`src/rtl/dmem_arbiter.sv`:
```
// Two-port round-robin arbiter in front of a single-port data memory.
// One transaction in flight at a time: IDLE -> ISSUE -> (WAIT) -> RESP -> IDLE.
module dmem_arbiter #(
    parameter int ADDR_W = 7,
    parameter int DATA_W = 64,
    parameter int DEPTH  = 100,
    parameter int RD_LAT = 1
) (
    input  logic              clk_in,
    input  logic              reset,
    input  logic              m0_req,
    input  logic              m0_we,
    input  logic [ADDR_W-1:0] m0_addr,
    input  logic [DATA_W-1:0] m0_wdata,
    output logic              m0_gnt,
    output logic              m0_rvalid,
    output logic [DATA_W-1:0] m0_rdata,
    output logic              m0_err,
    input  logic              m1_req,
    input  logic              m1_we,
    input  logic [ADDR_W-1:0] m1_addr,
    input  logic [DATA_W-1:0] m1_wdata,
    output logic              m1_gnt,
    output logic              m1_rvalid,
    output logic [DATA_W-1:0] m1_rdata,
    output logic              m1_err,
    output logic              mem_en,
    output logic              mem_we,
    output logic [ADDR_W-1:0] mem_addr,
    output logic [DATA_W-1:0] mem_wdata,
    input  logic [DATA_W-1:0] mem_rdata
);

    localparam logic [1:0] S_IDLE  = 2'd0;
    localparam logic [1:0] S_ISSUE = 2'd1;
    localparam logic [1:0] S_WAIT  = 2'd2;
    localparam logic [1:0] S_RESP  = 2'd3;

    localparam logic [ADDR_W:0] DEPTH_X = (ADDR_W+1)'(DEPTH);
    localparam logic [2:0]      LAT_M1  = 3'(RD_LAT - 1);

    logic [1:0]        r_state;
    logic              r_prio;
    logic              r_owner;
    logic              r_we;
    logic              r_err;
    logic [2:0]        r_cnt;
    logic [1:0]        r_gnt;
    logic [1:0]        r_rvalid;
    logic [1:0]        r_err_o;
    logic [DATA_W-1:0] r_rdata0;
    logic [DATA_W-1:0] r_rdata1;
    logic              r_mem_en;
    logic              r_mem_we;
    logic [ADDR_W-1:0] r_mem_addr;
    logic [DATA_W-1:0] r_mem_wdata;

    logic              w_any;
    logic              w_pick;
    logic              w_we;
    logic [ADDR_W-1:0] w_addr;
    logic [DATA_W-1:0] w_wdata;
    logic              w_legal;
    logic [1:0]        w_own_oh;

    // With both requesting, the priority pointer decides; otherwise the lone requester wins.
    assign w_any    = m0_req | m1_req;
    assign w_pick   = (m0_req & m1_req) ? r_prio : m1_req;
    assign w_we     = w_pick ? m1_we    : m0_we;
    assign w_addr   = w_pick ? m1_addr  : m0_addr;
    assign w_wdata  = w_pick ? m1_wdata : m0_wdata;
    assign w_legal  = {1'b0, w_addr} < DEPTH_X;
    assign w_own_oh = r_owner ? 2'b10 : 2'b01;

    always_ff @(posedge clk_in) begin
        if (!reset) begin
            r_state     <= S_IDLE;
            r_prio      <= 1'b0;
            r_owner     <= 1'b0;
            r_we        <= 1'b0;
            r_err       <= 1'b0;
            r_cnt       <= '0;
            r_gnt       <= '0;
            r_rvalid    <= '0;
            r_err_o     <= '0;
            r_rdata0    <= '0;
            r_rdata1    <= '0;
            r_mem_en    <= 1'b0;
            r_mem_we    <= 1'b0;
            r_mem_addr  <= '0;
            r_mem_wdata <= '0;
        end else begin
            // Every output is a single-cycle pulse; default them low each cycle.
            r_gnt       <= '0;
            r_rvalid    <= '0;
            r_err_o     <= '0;
            r_rdata0    <= '0;
            r_rdata1    <= '0;
            r_mem_en    <= 1'b0;
            r_mem_we    <= 1'b0;
            r_mem_addr  <= '0;
            r_mem_wdata <= '0;
            case (r_state)
                S_IDLE: begin
                    if (w_any) begin
                        r_owner <= w_pick;
                        r_we    <= w_we;
                        r_err   <= ~w_legal;
                        r_gnt   <= w_pick ? 2'b10 : 2'b01;
                        r_prio  <= ~w_pick;
                        if (w_legal) begin
                            r_mem_en    <= 1'b1;
                            r_mem_we    <= w_we;
                            r_mem_addr  <= w_addr;
                            r_mem_wdata <= w_wdata;
                        end
                        r_state <= S_ISSUE;
                    end
                end
                S_ISSUE: begin
                    if (!r_we && !r_err) begin
                        r_cnt   <= LAT_M1;
                        r_state <= S_WAIT;
                    end else begin
                        r_rvalid <= w_own_oh;
                        r_err_o  <= r_err ? w_own_oh : 2'b00;
                        r_state  <= S_RESP;
                    end
                end
                S_WAIT: begin
                    if (r_cnt == 3'd0) begin
                        r_rvalid <= w_own_oh;
                        if (r_owner) r_rdata1 <= mem_rdata;
                        else         r_rdata0 <= mem_rdata;
                        r_state  <= S_RESP;
                    end else begin
                        r_cnt <= r_cnt - 3'd1;
                    end
                end
                default: r_state <= S_IDLE;
            endcase
        end
    end

    assign m0_gnt    = r_gnt[0];
    assign m1_gnt    = r_gnt[1];
    assign m0_rvalid = r_rvalid[0];
    assign m1_rvalid = r_rvalid[1];
    assign m0_err    = r_err_o[0];
    assign m1_err    = r_err_o[1];
    assign m0_rdata  = r_rdata0;
    assign m1_rdata  = r_rdata1;
    assign mem_en    = r_mem_en;
    assign mem_we    = r_mem_we;
    assign mem_addr  = r_mem_addr;
    assign mem_wdata = r_mem_wdata;

endmodule

```
`config.mk`:
```
export PLATFORM = ihp-sg13g2
export DESIGN_NAME = dmem_arbiter
export DESIGN_NICKNAME = d
export VERILOG_FILES = /design/src/rtl/dmem_arbiter.sv
export SDC_FILE = /design/constraint.sdc
export NUM_CORES = 1
export LEC_CHECK = 0
export BUFFER_PORTS_ARGS = -buffer_cell sg13g2_buf_2
export CAP_MARGIN = 20
export CORE_MARGIN = 20
export CORE_UTILIZATION = 43
export CTS_CLUSTER_DIAMETER = 200
export CTS_CLUSTER_SIZE = 8
export DETAILED_ROUTE_END_ITERATION = 8
export GPL_TIMING_DRIVEN = 0
export PLACE_DENSITY = 0.81
export SETUP_SLACK_MARGIN = 0.1
export SYNTH_ARGS = -nofsm -noshare
export SYNTH_HDL_FRONTEND = slang
export SYNTH_SLANG_ARGS = --single-unit
```
`constraint.sdc`:
```
create_clock -name clk_in -period 1.1 [get_ports clk_in]
set_clock_uncertainty 0.2 [all_clocks]
set_input_delay 0.22 -clock clk_in [delete_from_list [all_inputs] [get_ports clk_in]]
set_output_delay 0.22 -clock clk_in [all_outputs]
set_load 0.02 [all_outputs]
```
`ihp-sg13g2_excerpts/config.mk`:
```
# Excerpt of ihp-sg13g2/config.mk
# The design's config.mk overrides what is set with ?=.
export DONT_USE_CELLS += \
sg13g2_lgcp_1 \
sg13g2_sighold \
sg13g2_slgcp_1 \
sg13g2_dfrbp_2
export CORE_MARGIN ?= 17.5
export PLACE_DENSITY ?= 0.65
export MIN_ROUTING_LAYER    ?= Metal2
export MAX_ROUTING_LAYER    ?= Metal5
```
`ihp-sg13g2_excerpts/tech.lef`:
```
# Excerpt of ihp-sg13g2/lef/sg13g2_tech.lef
LAYER Metal1
  TYPE ROUTING ;
  DIRECTION HORIZONTAL ;
  PITCH 0.42 ;
  WIDTH 0.16 ;
END Metal1
LAYER Metal2
  TYPE ROUTING ;
  DIRECTION VERTICAL ;
  PITCH 0.48 ;
  WIDTH 0.20 ;
END Metal2
LAYER Metal3
  TYPE ROUTING ;
  DIRECTION HORIZONTAL ;
  PITCH 0.42 ;
  WIDTH 0.20 ;
END Metal3
LAYER Metal4
  TYPE ROUTING ;
  DIRECTION VERTICAL ;
  PITCH 0.48 ;
  WIDTH 0.20 ;
END Metal4
LAYER Metal5
  TYPE ROUTING ;
  DIRECTION HORIZONTAL ;
  PITCH 0.42 ;
  WIDTH 0.20 ;
END Metal5
# Excerpt of ihp-sg13g2/lef/sg13g2_stdcell.lef
SITE CoreSite
  CLASS CORE ;
  SIZE 0.48 BY 3.78 ;
END CoreSite
```
`ihp-sg13g2_excerpts/setRC.tcl`:
```
# Excerpt of ihp-sg13g2/setRC.tcl
# Resistance in kohm and capacitance in pF, per um of wire. Final timing uses extracted values instead.
set_layer_rc -layer Metal2 -resistance 2.53519E-03 -capacitance 1.69121E-04
set_layer_rc -layer Metal3 -resistance 1.54329E-03 -capacitance 1.82832E-04
set_layer_rc -layer Metal4 -resistance 6.31424E-04 -capacitance 1.66454E-04
set_layer_rc -layer Metal5 -resistance 6.84051E-04 -capacitance 8.57431E-05
set_wire_rc -signal -resistance 2.07259E-03 -capacitance 1.73072E-04
set_wire_rc -clock -resistance 2.48603E-03 -capacitance 1.44812E-04
```
`ihp-sg13g2_excerpts/cells.lib`:
```
/* Parts of the Liberty data used for synthesis and timing (excerpt, values as in the source). It
   holds, for a selection of cell families, the type with the most instances after synthesis of the
   first run. It also covers part of the worst setup path after layout of the first run. Some of
   that path's arcs have their delay table, with only the index points near the path's slews and
   loads. The other tables are samples, cut to their first index points. Other cells, attributes and
   tables are omitted. */
/* ihp-sg13g2/lib/sg13g2_stdcell_typ_1p20V_25C.lib */
library (sg13g2_stdcell_typ_1p20V_25C) {
  delay_model : table_lookup;
  capacitive_load_unit (1,pf);
  leakage_power_unit : "1pW";
  time_unit : "1ns";
  voltage_unit : "1V";
  nom_temperature : 25;
  nom_voltage : 1.2;
  operating_conditions (sg13g2_stdcell_typ_1p20V_25C) {
    process : 1;
    temperature : 25;
    voltage : 1.2;
  }
  lu_table_template (TIMING_DELAY_7x7ds1) {
    variable_1 : input_net_transition;
    variable_2 : total_output_net_capacitance;
  }
  power_lut_template (passive_POWER_7x1ds1) {
    variable_1 : input_transition_time;
  }
  cell (sg13g2_a21oi_1) {
    area : 9.072;
    cell_leakage_power : 114.477;
    pin (Y) {
      direction : "output";
      function : "!((A1*A2)+B1)";
    }
    pin (A1) {
      direction : "input";
      capacitance : 0.00301392;
    }
    pin (A2) {
      direction : "input";
      capacitance : 0.00304949;
    }
    pin (B1) {
      direction : "input";
      capacitance : 0.00287829;
    }
  }
  cell (sg13g2_a21oi_2) {
    area : 14.5152;
    pin (Y) {
      direction : "output";
      function : "!((A1*A2)+B1)";
      timing () {
        related_pin : "A1";
        timing_sense : negative_unate;
        timing_type : combinational;
        cell_rise (TIMING_DELAY_7x7ds1) {
          index_1 ("0.0186, 0.0966, 0.174");
          index_2 ("0.001, 0.0468, 0.078");
          values ( \
            "0.0426892, 0.17852, 0.269002", \
            "0.0672979, 0.210893, 0.301835", \
            "0.0802396, 0.238021, 0.330107" \
          );
        }
      }
    }
    pin (A1) {
      direction : "input";
      capacitance : 0.00581304;
    }
    pin (A2) {
      direction : "input";
      capacitance : 0.00608028;
    }
    pin (B1) {
      direction : "input";
      capacitance : 0.00564011;
    }
  }
  cell (sg13g2_and2_1) {
    area : 9.072;
    cell_leakage_power : 137.61;
    pin (X) {
      direction : "output";
      function : "(A*B)";
      timing () {
        related_pin : "A";
        timing_sense : positive_unate;
        timing_type : combinational;
        cell_rise (TIMING_DELAY_7x7ds1) {
          index_1 ("0.0186, 0.0966, 0.174");
          index_2 ("0.001, 0.0234");
          values ( \
            "0.0662975, 0.135082", \
            "0.0984872, 0.168245", \
            "0.119611, 0.190195" \
          );
        }
      }
    }
    pin (A) {
      direction : "input";
      capacitance : 0.00254256;
    }
    pin (B) {
      direction : "input";
      capacitance : 0.00253612;
    }
  }
  cell (sg13g2_buf_1) {
    area : 7.2576;
    cell_leakage_power : 110.317;
    pin (X) {
      direction : "output";
      function : "A";
      timing () {
        related_pin : "A";
        timing_sense : positive_unate;
        timing_type : combinational;
        cell_rise (TIMING_DELAY_7x7ds1) {
          index_1 ("0.0186, 0.0966");
          index_2 ("0.001, 0.0234");
          values ( \
            "0.0497009, 0.115315", \
            "0.0829743, 0.149228" \
          );
        }
      }
    }
    pin (A) {
      direction : "input";
      capacitance : 0.00226339;
    }
  }
  cell (sg13g2_buf_16) {
    area : 45.36;
    pin (X) {
      direction : "output";
      function : "A";
      timing () {
        related_pin : "A";
        timing_sense : positive_unate;
        timing_type : combinational;
        cell_rise (TIMING_DELAY_7x7ds1) {
          index_1 ("0.0186, 0.0966, 0.174");
          index_2 ("0.001, 0.3744, 0.624");
          values ( \
            "0.0559696, 0.129942, 0.174003", \
            "0.09361, 0.168776, 0.212744", \
            "0.118026, 0.195208, 0.238981" \
          );
        }
      }
    }
    pin (A) {
      direction : "input";
      capacitance : 0.0170499;
    }
  }
  cell (sg13g2_buf_8) {
    area : 23.5872;
    pin (X) {
      direction : "output";
      function : "A";
      timing () {
        related_pin : "A";
        timing_sense : positive_unate;
        timing_type : combinational;
        cell_rise (TIMING_DELAY_7x7ds1) {
          index_1 ("0.0186, 0.0966, 0.174");
          index_2 ("0.001, 0.1872");
          values ( \
            "0.0558704, 0.128711", \
            "0.0936785, 0.167695", \
            "0.118276, 0.194256" \
          );
        }
      }
    }
    pin (A) {
      direction : "input";
      capacitance : 0.00856578;
    }
  }
  cell (sg13g2_dfrbpq_1) {
    area : 48.9888;
    cell_leakage_power : 510.516;
    pin (Q) {
      direction : "output";
      function : "IQ";
    }
    pin (CLK) {
      direction : "input";
      capacitance : 0.00276968;
      internal_power () {
        rise_power (passive_POWER_7x1ds1) {
          index_1 ("0.0186, 0.0966, 0.174");
          values ( \
            "0.0110468, 0.0106605, 0.0106869" \
          );
        }
      }
    }
    pin (D) {
      direction : "input";
      capacitance : 0.00141962;
    }
    pin (RESET_B) {
      direction : "input";
      capacitance : 0.00508666;
    }
    ff (IQ,IQN) {
      clear : "RESET_B'";
      clocked_on : "CLK";
      next_state : "D";
    }
  }
  cell (sg13g2_dfrbpq_2) {
    area : 50.8032;
    pin (Q) {
      direction : "output";
      function : "IQ";
      timing () {
        related_pin : "CLK";
        timing_sense : non_unate;
        timing_type : rising_edge;
        cell_rise (TIMING_DELAY_7x7ds1) {
          index_1 ("0.0186, 0.0966, 0.174");
          index_2 ("0.001, 0.0468, 0.078");
          values ( \
            "0.167479, 0.239245, 0.282804", \
            "0.205028, 0.276785, 0.320311", \
            "0.230715, 0.302456, 0.345941" \
          );
        }
      }
    }
    pin (CLK) {
      direction : "input";
      capacitance : 0.00277906;
    }
    pin (D) {
      direction : "input";
      capacitance : 0.00142328;
    }
    pin (RESET_B) {
      direction : "input";
      capacitance : 0.00513072;
    }
    ff (IQ,IQN) {
      clear : "RESET_B'";
      clocked_on : "CLK";
      next_state : "D";
    }
  }
  cell (sg13g2_nand2b_1) {
    area : 9.072;
    pin (Y) {
      direction : "output";
      function : "!(!A_N*B)";
      timing () {
        related_pin : "A_N";
        timing_sense : positive_unate;
        timing_type : combinational;
        cell_rise (TIMING_DELAY_7x7ds1) {
          index_1 ("0.0186, 0.0966");
          index_2 ("0.001, 0.0234");
          values ( \
            "0.0520899, 0.117563", \
            "0.0854411, 0.151485" \
          );
        }
      }
    }
    pin (A_N) {
      direction : "input";
      capacitance : 0.00224218;
    }
    pin (B) {
      direction : "input";
      capacitance : 0.00302537;
    }
  }
  cell (sg13g2_nand3_1) {
    area : 9.072;
    cell_leakage_power : 87.1848;
    pin (Y) {
      direction : "output";
      function : "!(A*B*C)";
    }
    pin (A) {
      direction : "input";
      capacitance : 0.00287977;
    }
    pin (B) {
      direction : "input";
      capacitance : 0.00300949;
    }
    pin (C) {
      direction : "input";
      capacitance : 0.00297917;
    }
  }
}
```
# The excerpt's cells in the synthesized netlist of the first run
[synth_cell_usage]
columns = ["cell", "count", "total_area_um2"]
rows = [
  ["dfrbpq_1", 216, 10581.6],
  ["nand3_1", 146, 1324.5],
  ["and2_1", 131, 1188.4],
  ["a21oi_1", 81, 734.8],
  ["buf_1", 24, 174.2],
  ["buf_8", 21, 495.3],
  ["nand2b_1", 5, 45.4],
  ["types not in the excerpt (18)", 61, 567.8],
  ["total", 685, 15112.1],
]

# Slew, load and delay along the final worst setup path of the first run
# Loads are pin plus wire capacitance. Wire resistance can move a delay away from a plain table lookup.
[layout_launch]
kind = "flip-flop to flip-flop"
launch_clk_at_ns = 0.3096
[layout_path_arcs]
columns = ["cell", "arc", "edge_in_out", "wire_delay_in_ns", "input_slew_ns", "output_load_pF", "cell_delay_ns", "out_arrival_ns"]
rows = [
  ["dfrbpq_2", "CLK to Q", "rise to rise", 0.0000, 0.0274, 0.0160, 0.1950, 0.5046],
  ["nand2b_1", "A_N to Y", "rise to rise", 0.0003, 0.0454, 0.0132, 0.0993, 0.6042],
  ["and2_1", "A to X", "rise to rise", 0.0002, 0.0676, 0.0156, 0.1317, 0.7361],
  ["buf_8", "A to X", "rise to rise", 0.0003, 0.0746, 0.0418, 0.0990, 0.8354],
  ["buf_16", "A to X", "rise to rise", 0.0004, 0.0351, 0.0465, 0.0727, 0.9084],
  ["buf_16", "A to X", "rise to rise", 0.0013, 0.0257, 0.1155, 0.0813, 0.9910],
  ["buf_16", "A to X", "rise to rise", 0.0025, 0.0415, 0.0313, 0.0730, 1.0665],
  ["buf_1", "A to X", "rise to rise", 0.0003, 0.0226, 0.0167, 0.0972, 1.1641],
  ["nand3_1", "B to Y", "rise to fall", 0.0003, 0.0756, 0.0157, 0.1647, 1.3291],
  ["a21oi_2", "A1 to Y", "fall to rise", 0.0004, 0.1606, 0.0114, 0.1131, 1.4426],
]
[layout_capture]
arrival_ns = 1.4428
required_time_ns = 1.0815
setup_slack_ns = -0.3613

==> metrics.md, run 1 <==
| Metric | Value |
|---|---|
| Crit path kind | register to register |
| Register area | 0.0109 mm² |
| Failing checks | setup timing |
| Slowest stage cell, crit path | dfrbpq_2 |
| Ports | 419 |
| RSZ-0062 raised after global routing | true |
| Clk Latency, worst-skew pair | 0.31 ns |
| CP Launch Type | register |
| CP peak stage delay | 0.20 ns |
| CTS HTree Levels | 2 |
| Fill count | 404 |
| Setup ws final | -0.361 ns |
| Max-slew headroom | 90.5% |
| Buffers on Ports | 417 |
| Crit Path Max Fanout | 6 |
| Placer Congestion | 0.662 |
| DP Wirelength | 34500 µm |
| Die width | 227 µm |
| Well-Tap Cells | 0 |
| Final number of hold-violating endpoints | 0 |
| Max Freq | 684 MHz |
| Vias in the first global route | 9909 |
| CP endpoint | mem_wdata[31] |
| CTS Buf Count | 32 |
| DRC viols | 0 |
| Overflow after GRT | 0 |
| Hold depth | 3 |
| Largest net degree at the start of global routing | 9 |
| CTS tree | done |
| WP data required | 1.08 ns |
| Cells on worst reg2reg path | 9 |
| Crit path from | r_prio |
| Max_cap viols | 0 |
| DR iter-0 viols | 1189 |
| Root buffer cell | buf_8 |
| Clock sinks | 216 |
| Final Slew Violations | 0 |
| Initial antenna violation count | 1 |
| Yosys warns | 1 |
| First-pass GRT wire length | 93200 µm |
| Die height | 227 µm |
| Final wirelength | 82100 µm |
| Yosys top cell area share | 70.0% |
| Top post-synthesis cells by area | dfrbpq_1, nand3_1, and2_1 |
| Pins over their fanout limit | 0 |
| Core area | 0.0340 mm² |
| Synthesized area per cell | 22.1 µm² |
| Sequential area share after synthesis | 70.0% |
| Final setup violation count | 214 |
| Cells after Synth | 685 |
| Status | finished with violations |
| Worst Hold Class | input port to register |
| R2R setup slack | -0.36 ns |
| VDD IR-drop max | 23.9 mV |
| Tcrit/Tclk final | 133% |
| Post-synth top area cell | dfrbpq_1 |
| Fin crit period | 1.46 ns |
| Crit path arrival time | 1.44 ns |
| PwrDens | 789 mW/mm² |
| Antenna-violating nets left | 0 |
| Total area of multi-input combinational cells | 0.00419 mm² |
| DR vias/cell | 6.37 |
| Crit path cell chain | nand2b_1, and2_1, buf_8, buf_16, buf_16, buf_16, buf_1, nand3_1, a21oi_2 |
| Most instantiated cells after synthesis | dfrbpq_1, nand3_1, and2_1 |
| Post-synthesis register bit count | 216 |
| Power Total | 0.0257 W |
| Routed vias | 10700 |
| Worst r2r src | r_prio |
| Ys flop type | dfrbpq_1 |
| Total GRT Usage | 16.6% |
| Worst slew pin tran | 0.239 ns |
| Most common cell in the netlist | dfrbpq_1 |
| Proportion of layout cells with a drive suffix above 1 | 52.6% |
| P_leak | 658 nW |
| Final core utilization | 96.1% |
| Standard-cell rows | 48 |
| Buffer depth of the longest clock path | 3 |
| Die area | 0.0517 mm² |
| Syn Std Cell Area | 0.0151 mm² |
| Drt wl/cell | 49.0 µm |
| Distinct cells, synth | 25 |
| Worst-path clk slew | 0.03 ns |
| Cell mode on critical path | buf_16 |
| Worst R2R End | mem_wdata[31] |
| NumNets Final | 1888 |
| Synth-to-Final Area Change | 116% |
| DR pass1 iterations | 5 |
| Crit end category | register |
| Starting Density | 44.5% |
[routing by layer]
layer | vias up | global-route usage (%) | share of wire [%] | routed length (µm)
Metal3 | 1011 | 26.0 | 43 | 35600
Metal5 | - | 0.242 | 0.50 | 410
Metal4 | 52 | 1.35 | 10 | 8460
Metal1 | 4252 | - | - | -
Metal2 | 5368 | 40.7 | 46 | 37600
[how the worst min path moves through the flow]
stage | from | to | slack [ns]
6_report | reset | r_err_o[0] | 0.03
5_1_grt | reset | r_rvalid[1] | 0.01
4_1_cts | mem_rdata[40] | m0_rdata[40] | -0.12
3_5_place_dp | r_cnt[2] | r_cnt[2] | 0.09
3_3_place_gp | r_cnt[2] | r_cnt[2] | 0.08
2_1_floorplan | r_cnt[2] | r_cnt[2] | 0.06
[state kept, by name (all words and copies together) (netlist names)]
signal	cells
mem_we	1
r_gnt	2
mem_wdata	64
r_we	1
mem_en	1
r_owner	1
r_cnt	3
r_rvalid	2
mem_addr	7
m1_rdata	64
r_err	1
r_state	2
r_err_o	2
r_prio	1
m0_rdata	64
[kinds of logic (layout without fill, tap and decap cells)]
| logic type | Yosys count | in the layout | share of synthesized area [%] |
|---|---|---|---|
| DFF | 216 | 216 | 70.0 |
| other | 1 | 217 | 0.0480 |
| AOI/OAI and AO/OA | 88 | 88 | 5.31 |
| xor gates and xnor gates | 1 | 1 | 0.0961 |
| and+or+nand+nor | 316 | 316 | 18.8 |
| muxes | 2 | 2 | 0.240 |
| buffers and inverters | 61 | 836 | 5.46 |
[layout make-up]
cell class                 instances  share of cell area [%]
timing repair buffer             742                    39.3
multi-input combinational        407                    12.8
tie                              216                    4.80
sequential                       216                    33.5
antenna                            1                  0.0167
clock buffer                      33                    4.25
buffer                            58                    5.20
inverter                           3                  0.0556
[per-stage QoR]
| stage | cell area [µm²] | cells | TNS, ns | hold WS, ns | setup WS, ns |
|---|---|---|---|---|---|
| final | 32600 | 1676 | -56.07 | 0.0299 | -0.361 |
| after global routing | 32600 | 1676 | -68.08 | 0.0105 | -0.397 |
| after CTS | 30400 | 1649 | -35.65 | -0.123 | -0.259 |
| after detailed placement | 21100 | 1372 | -118.84 | 0.0901 | -0.726 |
| after global placement | 20700 | 1317 | -28.28 | 0.0761 | -0.258 |
| after floorplan | 17000 | 900 | -2.76 | 0.0597 | -0.0217 |
[power breakdown]
group	internal (W)	total, W	switching [W]
clock network	0.00401	0.00660	0.00258
logic	0.00406	0.00698	0.00292
registers	0.0118	0.0122	0.000400
[timing repair]
action                                 CTS  global route
pin swaps                              121            37
setup buffers                           35            24
endpoints found under the hold margin  209             6
gates resized for setup                457           307
setup endpoints to repair              371           422
hold buffers                           209             2
[critical path: cells and delay by family (launching register included)]
family | cells | cell delay, ns
buf+inv | 5 | 0.42
simple gates | 3 | 0.39
compound gates | 1 | 0.11
flops | 1 | 0.20
[placed cells by master, fill, tap and decap left out, types with 3 or more instances in the layout]
cell type / count
buf_8: 249
buf_2: 245
tiehi: 216
dlygate4sd3_1: 211
dfrbpq_2: 189
nand3_1: 146
and2_1: 129
buf_16: 89
a21oi_2: 79
buf_1: 30
dfrbpq_1: 27
buf_4: 9
nor2_2: 8
nor2_1: 7
nand2b_1: 5
nand2_2: 5
o21ai_1: 5
nand2_1: 4
nor2b_2: 3
(Power assumes the default switching activity.)
==> run 2: changes to the inputs <==
--- a/config.mk
+++ b/config.mk
@@ -7,13 +7,16 @@
 export LEC_CHECK = 0
 export BUFFER_PORTS_ARGS = -buffer_cell sg13g2_buf_2
 export CAP_MARGIN = 20
+export CELL_PAD_IN_SITES_DETAIL_PLACEMENT = 1
+export CELL_PAD_IN_SITES_GLOBAL_PLACEMENT = 1
 export CORE_MARGIN = 20
-export CORE_UTILIZATION = 43
+export CORE_UTILIZATION = 35
+export CTS_BUF_LIST = sg13g2_buf_4
 export CTS_CLUSTER_DIAMETER = 200
 export CTS_CLUSTER_SIZE = 8
 export DETAILED_ROUTE_END_ITERATION = 8
 export GPL_TIMING_DRIVEN = 0
-export PLACE_DENSITY = 0.81
+export PLACE_DENSITY = 0.83
 export SETUP_SLACK_MARGIN = 0.1
 export SYNTH_ARGS = -nofsm -noshare
 export SYNTH_HDL_FRONTEND = slang
==> constraint.sdc (replaced) <==
create_clock -name clk_in -period 1.25 [get_ports clk_in]
set_clock_uncertainty 0.2 [all_clocks]
set_input_delay 0.25 -clock clk_in [delete_from_list [all_inputs] [get_ports clk_in]]
set_output_delay 0.25 -clock clk_in [all_outputs]
set_load 0.02 [all_outputs]
==> run 2 against run 1 <==
  * The flow still finishes with violations (setup timing)
  * Count of clock-buffer cells in the layout did not move
  * Total power fell by 28%
  * Largest cell class unchanged
  * Die area rose by 19%
  * Global-route usage fell by 1.8 points
  * Critical path type unchanged
  * Sequential power fell by 15%
  * Hold slack improved by 0.085 ns
  * Maximum frequency fell by 22%
  * Register-to-register slack got worse by 0.26 ns
  * Critical path depth rose by 7
  * Highest routed layer unchanged
  * Final cell count rose by 0.78%
==> metrics.md, run 2 (synthesized netlist as in run 1, its figures left out) <==
| Metric | Value |
|---|---|
| Initial antenna violation count | 0 |
| Largest net degree at the start of global routing | 9 |
| DP Wirelength | 38500 µm |
| Buffers on Ports | 417 |
| Post-route setup TNS | -86.58 ns |
| Die width | 248 µm |
| Crit path from | r_state[1] |
| VDD IR-drop max | 10.1 mV |
| Worst r2r src | r_state[1] |
| CP peak stage delay | 0.22 ns |
| Worst Hold Class | input port to register |
| Max Freq | 535 MHz |
| Clock sinks | 216 |
| Drt wl/cell | 48.2 µm |
| CP Launch Type | register |
| Root buffer cell | buf_4 |
| Final wirelength | 81400 µm |
| Final setup violation count | 209 |
| Worst-path clk slew | 0.07 ns |
| Crit path cell chain | buf_8, buf_16, nand3_1, buf_2, buf_2, buf_2, buf_1, buf_1, buf_2, buf_1, buf_1, buf_1, buf_1, buf_2, and2_1, nor2_1 |
| Commonest non-fill, non-tap cell in the layout | buf_2 |
| WL Metal4 | 9990 µm |
| Total GRT Usage | 14.9% |
| Die area | 0.0614 mm² |
| Max-slew headroom | 89.4% |
| Fin cells | 1689 |
| Placed cell count | 1372 |
| Overflow after GRT | 0 |
| Worst slew pin tran | 0.265 ns |
| PwrDens | 629 mW/mm² |
| First-pass GRT wire length | 97400 µm |
| Most frequent cells in the layout | buf_2, tiehi, dlygate4sd3_1, nand3_1, dfrbpq_1 |
| Cell mode on critical path | buf_1 |
| WP data required | 1.30 ns |
| Routed vias | 10200 |
| CTS Buf Count | 32 |
| DR iter-0 viols | 984 |
| Hold slack | 0.115 ns |
| Synth-to-Final Area Change | 95.7% |
| Core area | 0.0423 mm² |
| Fin crit period | 1.87 ns |
| Setup ws final | -0.619 ns |
| Crit Path Max Fanout | 2 |
| Clk Latency, worst-skew pair | 0.39 ns |
| DR pass1 iterations | 5 |
| Total area of multi-input combinational cells | 0.00402 mm² |
| Proportion of layout cells with a drive suffix above 1 | 42.9% |
| P_leak | 972 nW |
| Buffer depth of the longest clock path | 3 |
| WL Metal2 | 42700 µm |
| NumNets Final | 1902 |
| Die height | 248 µm |
| DRC viols | 0 |
| Well-Tap Cells | 0 |
| CP top delay family | buffers and inverters |
| CTS HTree Levels | 2 |
| Crit path kind | register to register |
| Fill count | 2343 |
| CTS tree | done |
| Crit path arrival time | 1.92 ns |
| RSZ-0062 raised after global routing | true |
| Starting Density | 35.7% |
| Ports | 419 |
| Status | finished with violations |
| Max_cap viols | 0 |
| Failing checks | setup timing |
| Slowest stage cell, crit path | dfrbpq_2 |
| Antenna-violating nets left | 0 |
| Standard-cell rows | 54 |
| DR vias/cell | 6.03 |
| Final Slew Violations | 0 |
| Register area | 0.0107 mm² |
| Metal3 wire len | 28600 µm |
| Placer Congestion | 0.632 |
| Final core utilization | 69.9% |
| Pins over their fanout limit | 0 |
| Tcrit/Tclk final | 149% |
| Hold path start | m0_addr[5] |
| Vias in the first global route | 9745 |
| N_diodes | 0 |
| WP buf/inv | 13 |
| Final number of hold-violating endpoints | 0 |
| Crit end category | register |
==> run 2: cell types whose count changed in the layout (fill, tap and decap cells not counted), sizes merged <==
cell / change
dlygate4sd2: +1
dlygate4sd3: +3
antennanp: -1
buf: +10
==> run 2: final cells by class <==
| class | instances | area share (%) |
|---|---|---|
| Timing Repair Buffer | 756 | 38.2 |
| Sequential cell | 216 | 36.2 |
| Multi-Input combinational cell | 407 | 13.6 |
| Tie cell | 216 | 5.30 |
| Buffer | 58 | 5.01 |
| Clock buffer | 33 | 1.62 |
| Inverter | 3 | 0.0552 |
==> run 2: final timing paths <==
kind / end / slack, ns / cells after the start
min reg2reg: r_err_o[1] / 0.14 / 2
max: r_rvalid[0] / -0.62 / 16
max reg2reg: r_rvalid[0] / -0.62 / 16
min: r_err / 0.12 / 5
==> run 2: power by group <==
part	internal (W)	switching [W]	total, W
logic	0.00297	0.00243	0.00540
registers	0.0102	0.000256	0.0104
clock network	0.000982	0.00178	0.00276
total	0.0141	0.00447	0.0186
==> run 2: stage by stage <==
stage | setup WS, ns | cell area, µm² | power (W)
after global routing | -0.657 | 29600 | 0.0190
after floorplan | 0.0765 | 16700 | 0.0118
final | -0.619 | 29600 | 0.0186
after detailed placement | -0.869 | 20900 | 0.0130
after CTS | -0.307 | 27800 | 0.0170
after global placement | -0.272 | 20500 | 0.0128
==> run 2: routing by layer <==
layer   GRT usage [%]  vias to the layer above  part of all wire [%]
Metal5              0                        -                 0.014
Metal4           3.73                        8                    12
Metal3           18.4                      726                    35
Metal2           40.2                     5191                    53
Metal1              -                     4264                     -
==> run 2: what timing repair did <==
item                                   in CTS  in global routing
pin swaps                                  93                 58
endpoints found under the hold margin     213                  0
hold buffers                              215                  0
setup endpoints to repair                 216                409
resized for setup                         280                230
setup buffers                              46                 23
==> run 2: worst min-delay path: stages <==
cell and delay, ns:
buf_2 0.06, nand3_1 0.05, buf_4 0.11, mux2_2 0.14, a21oi_2 0.07
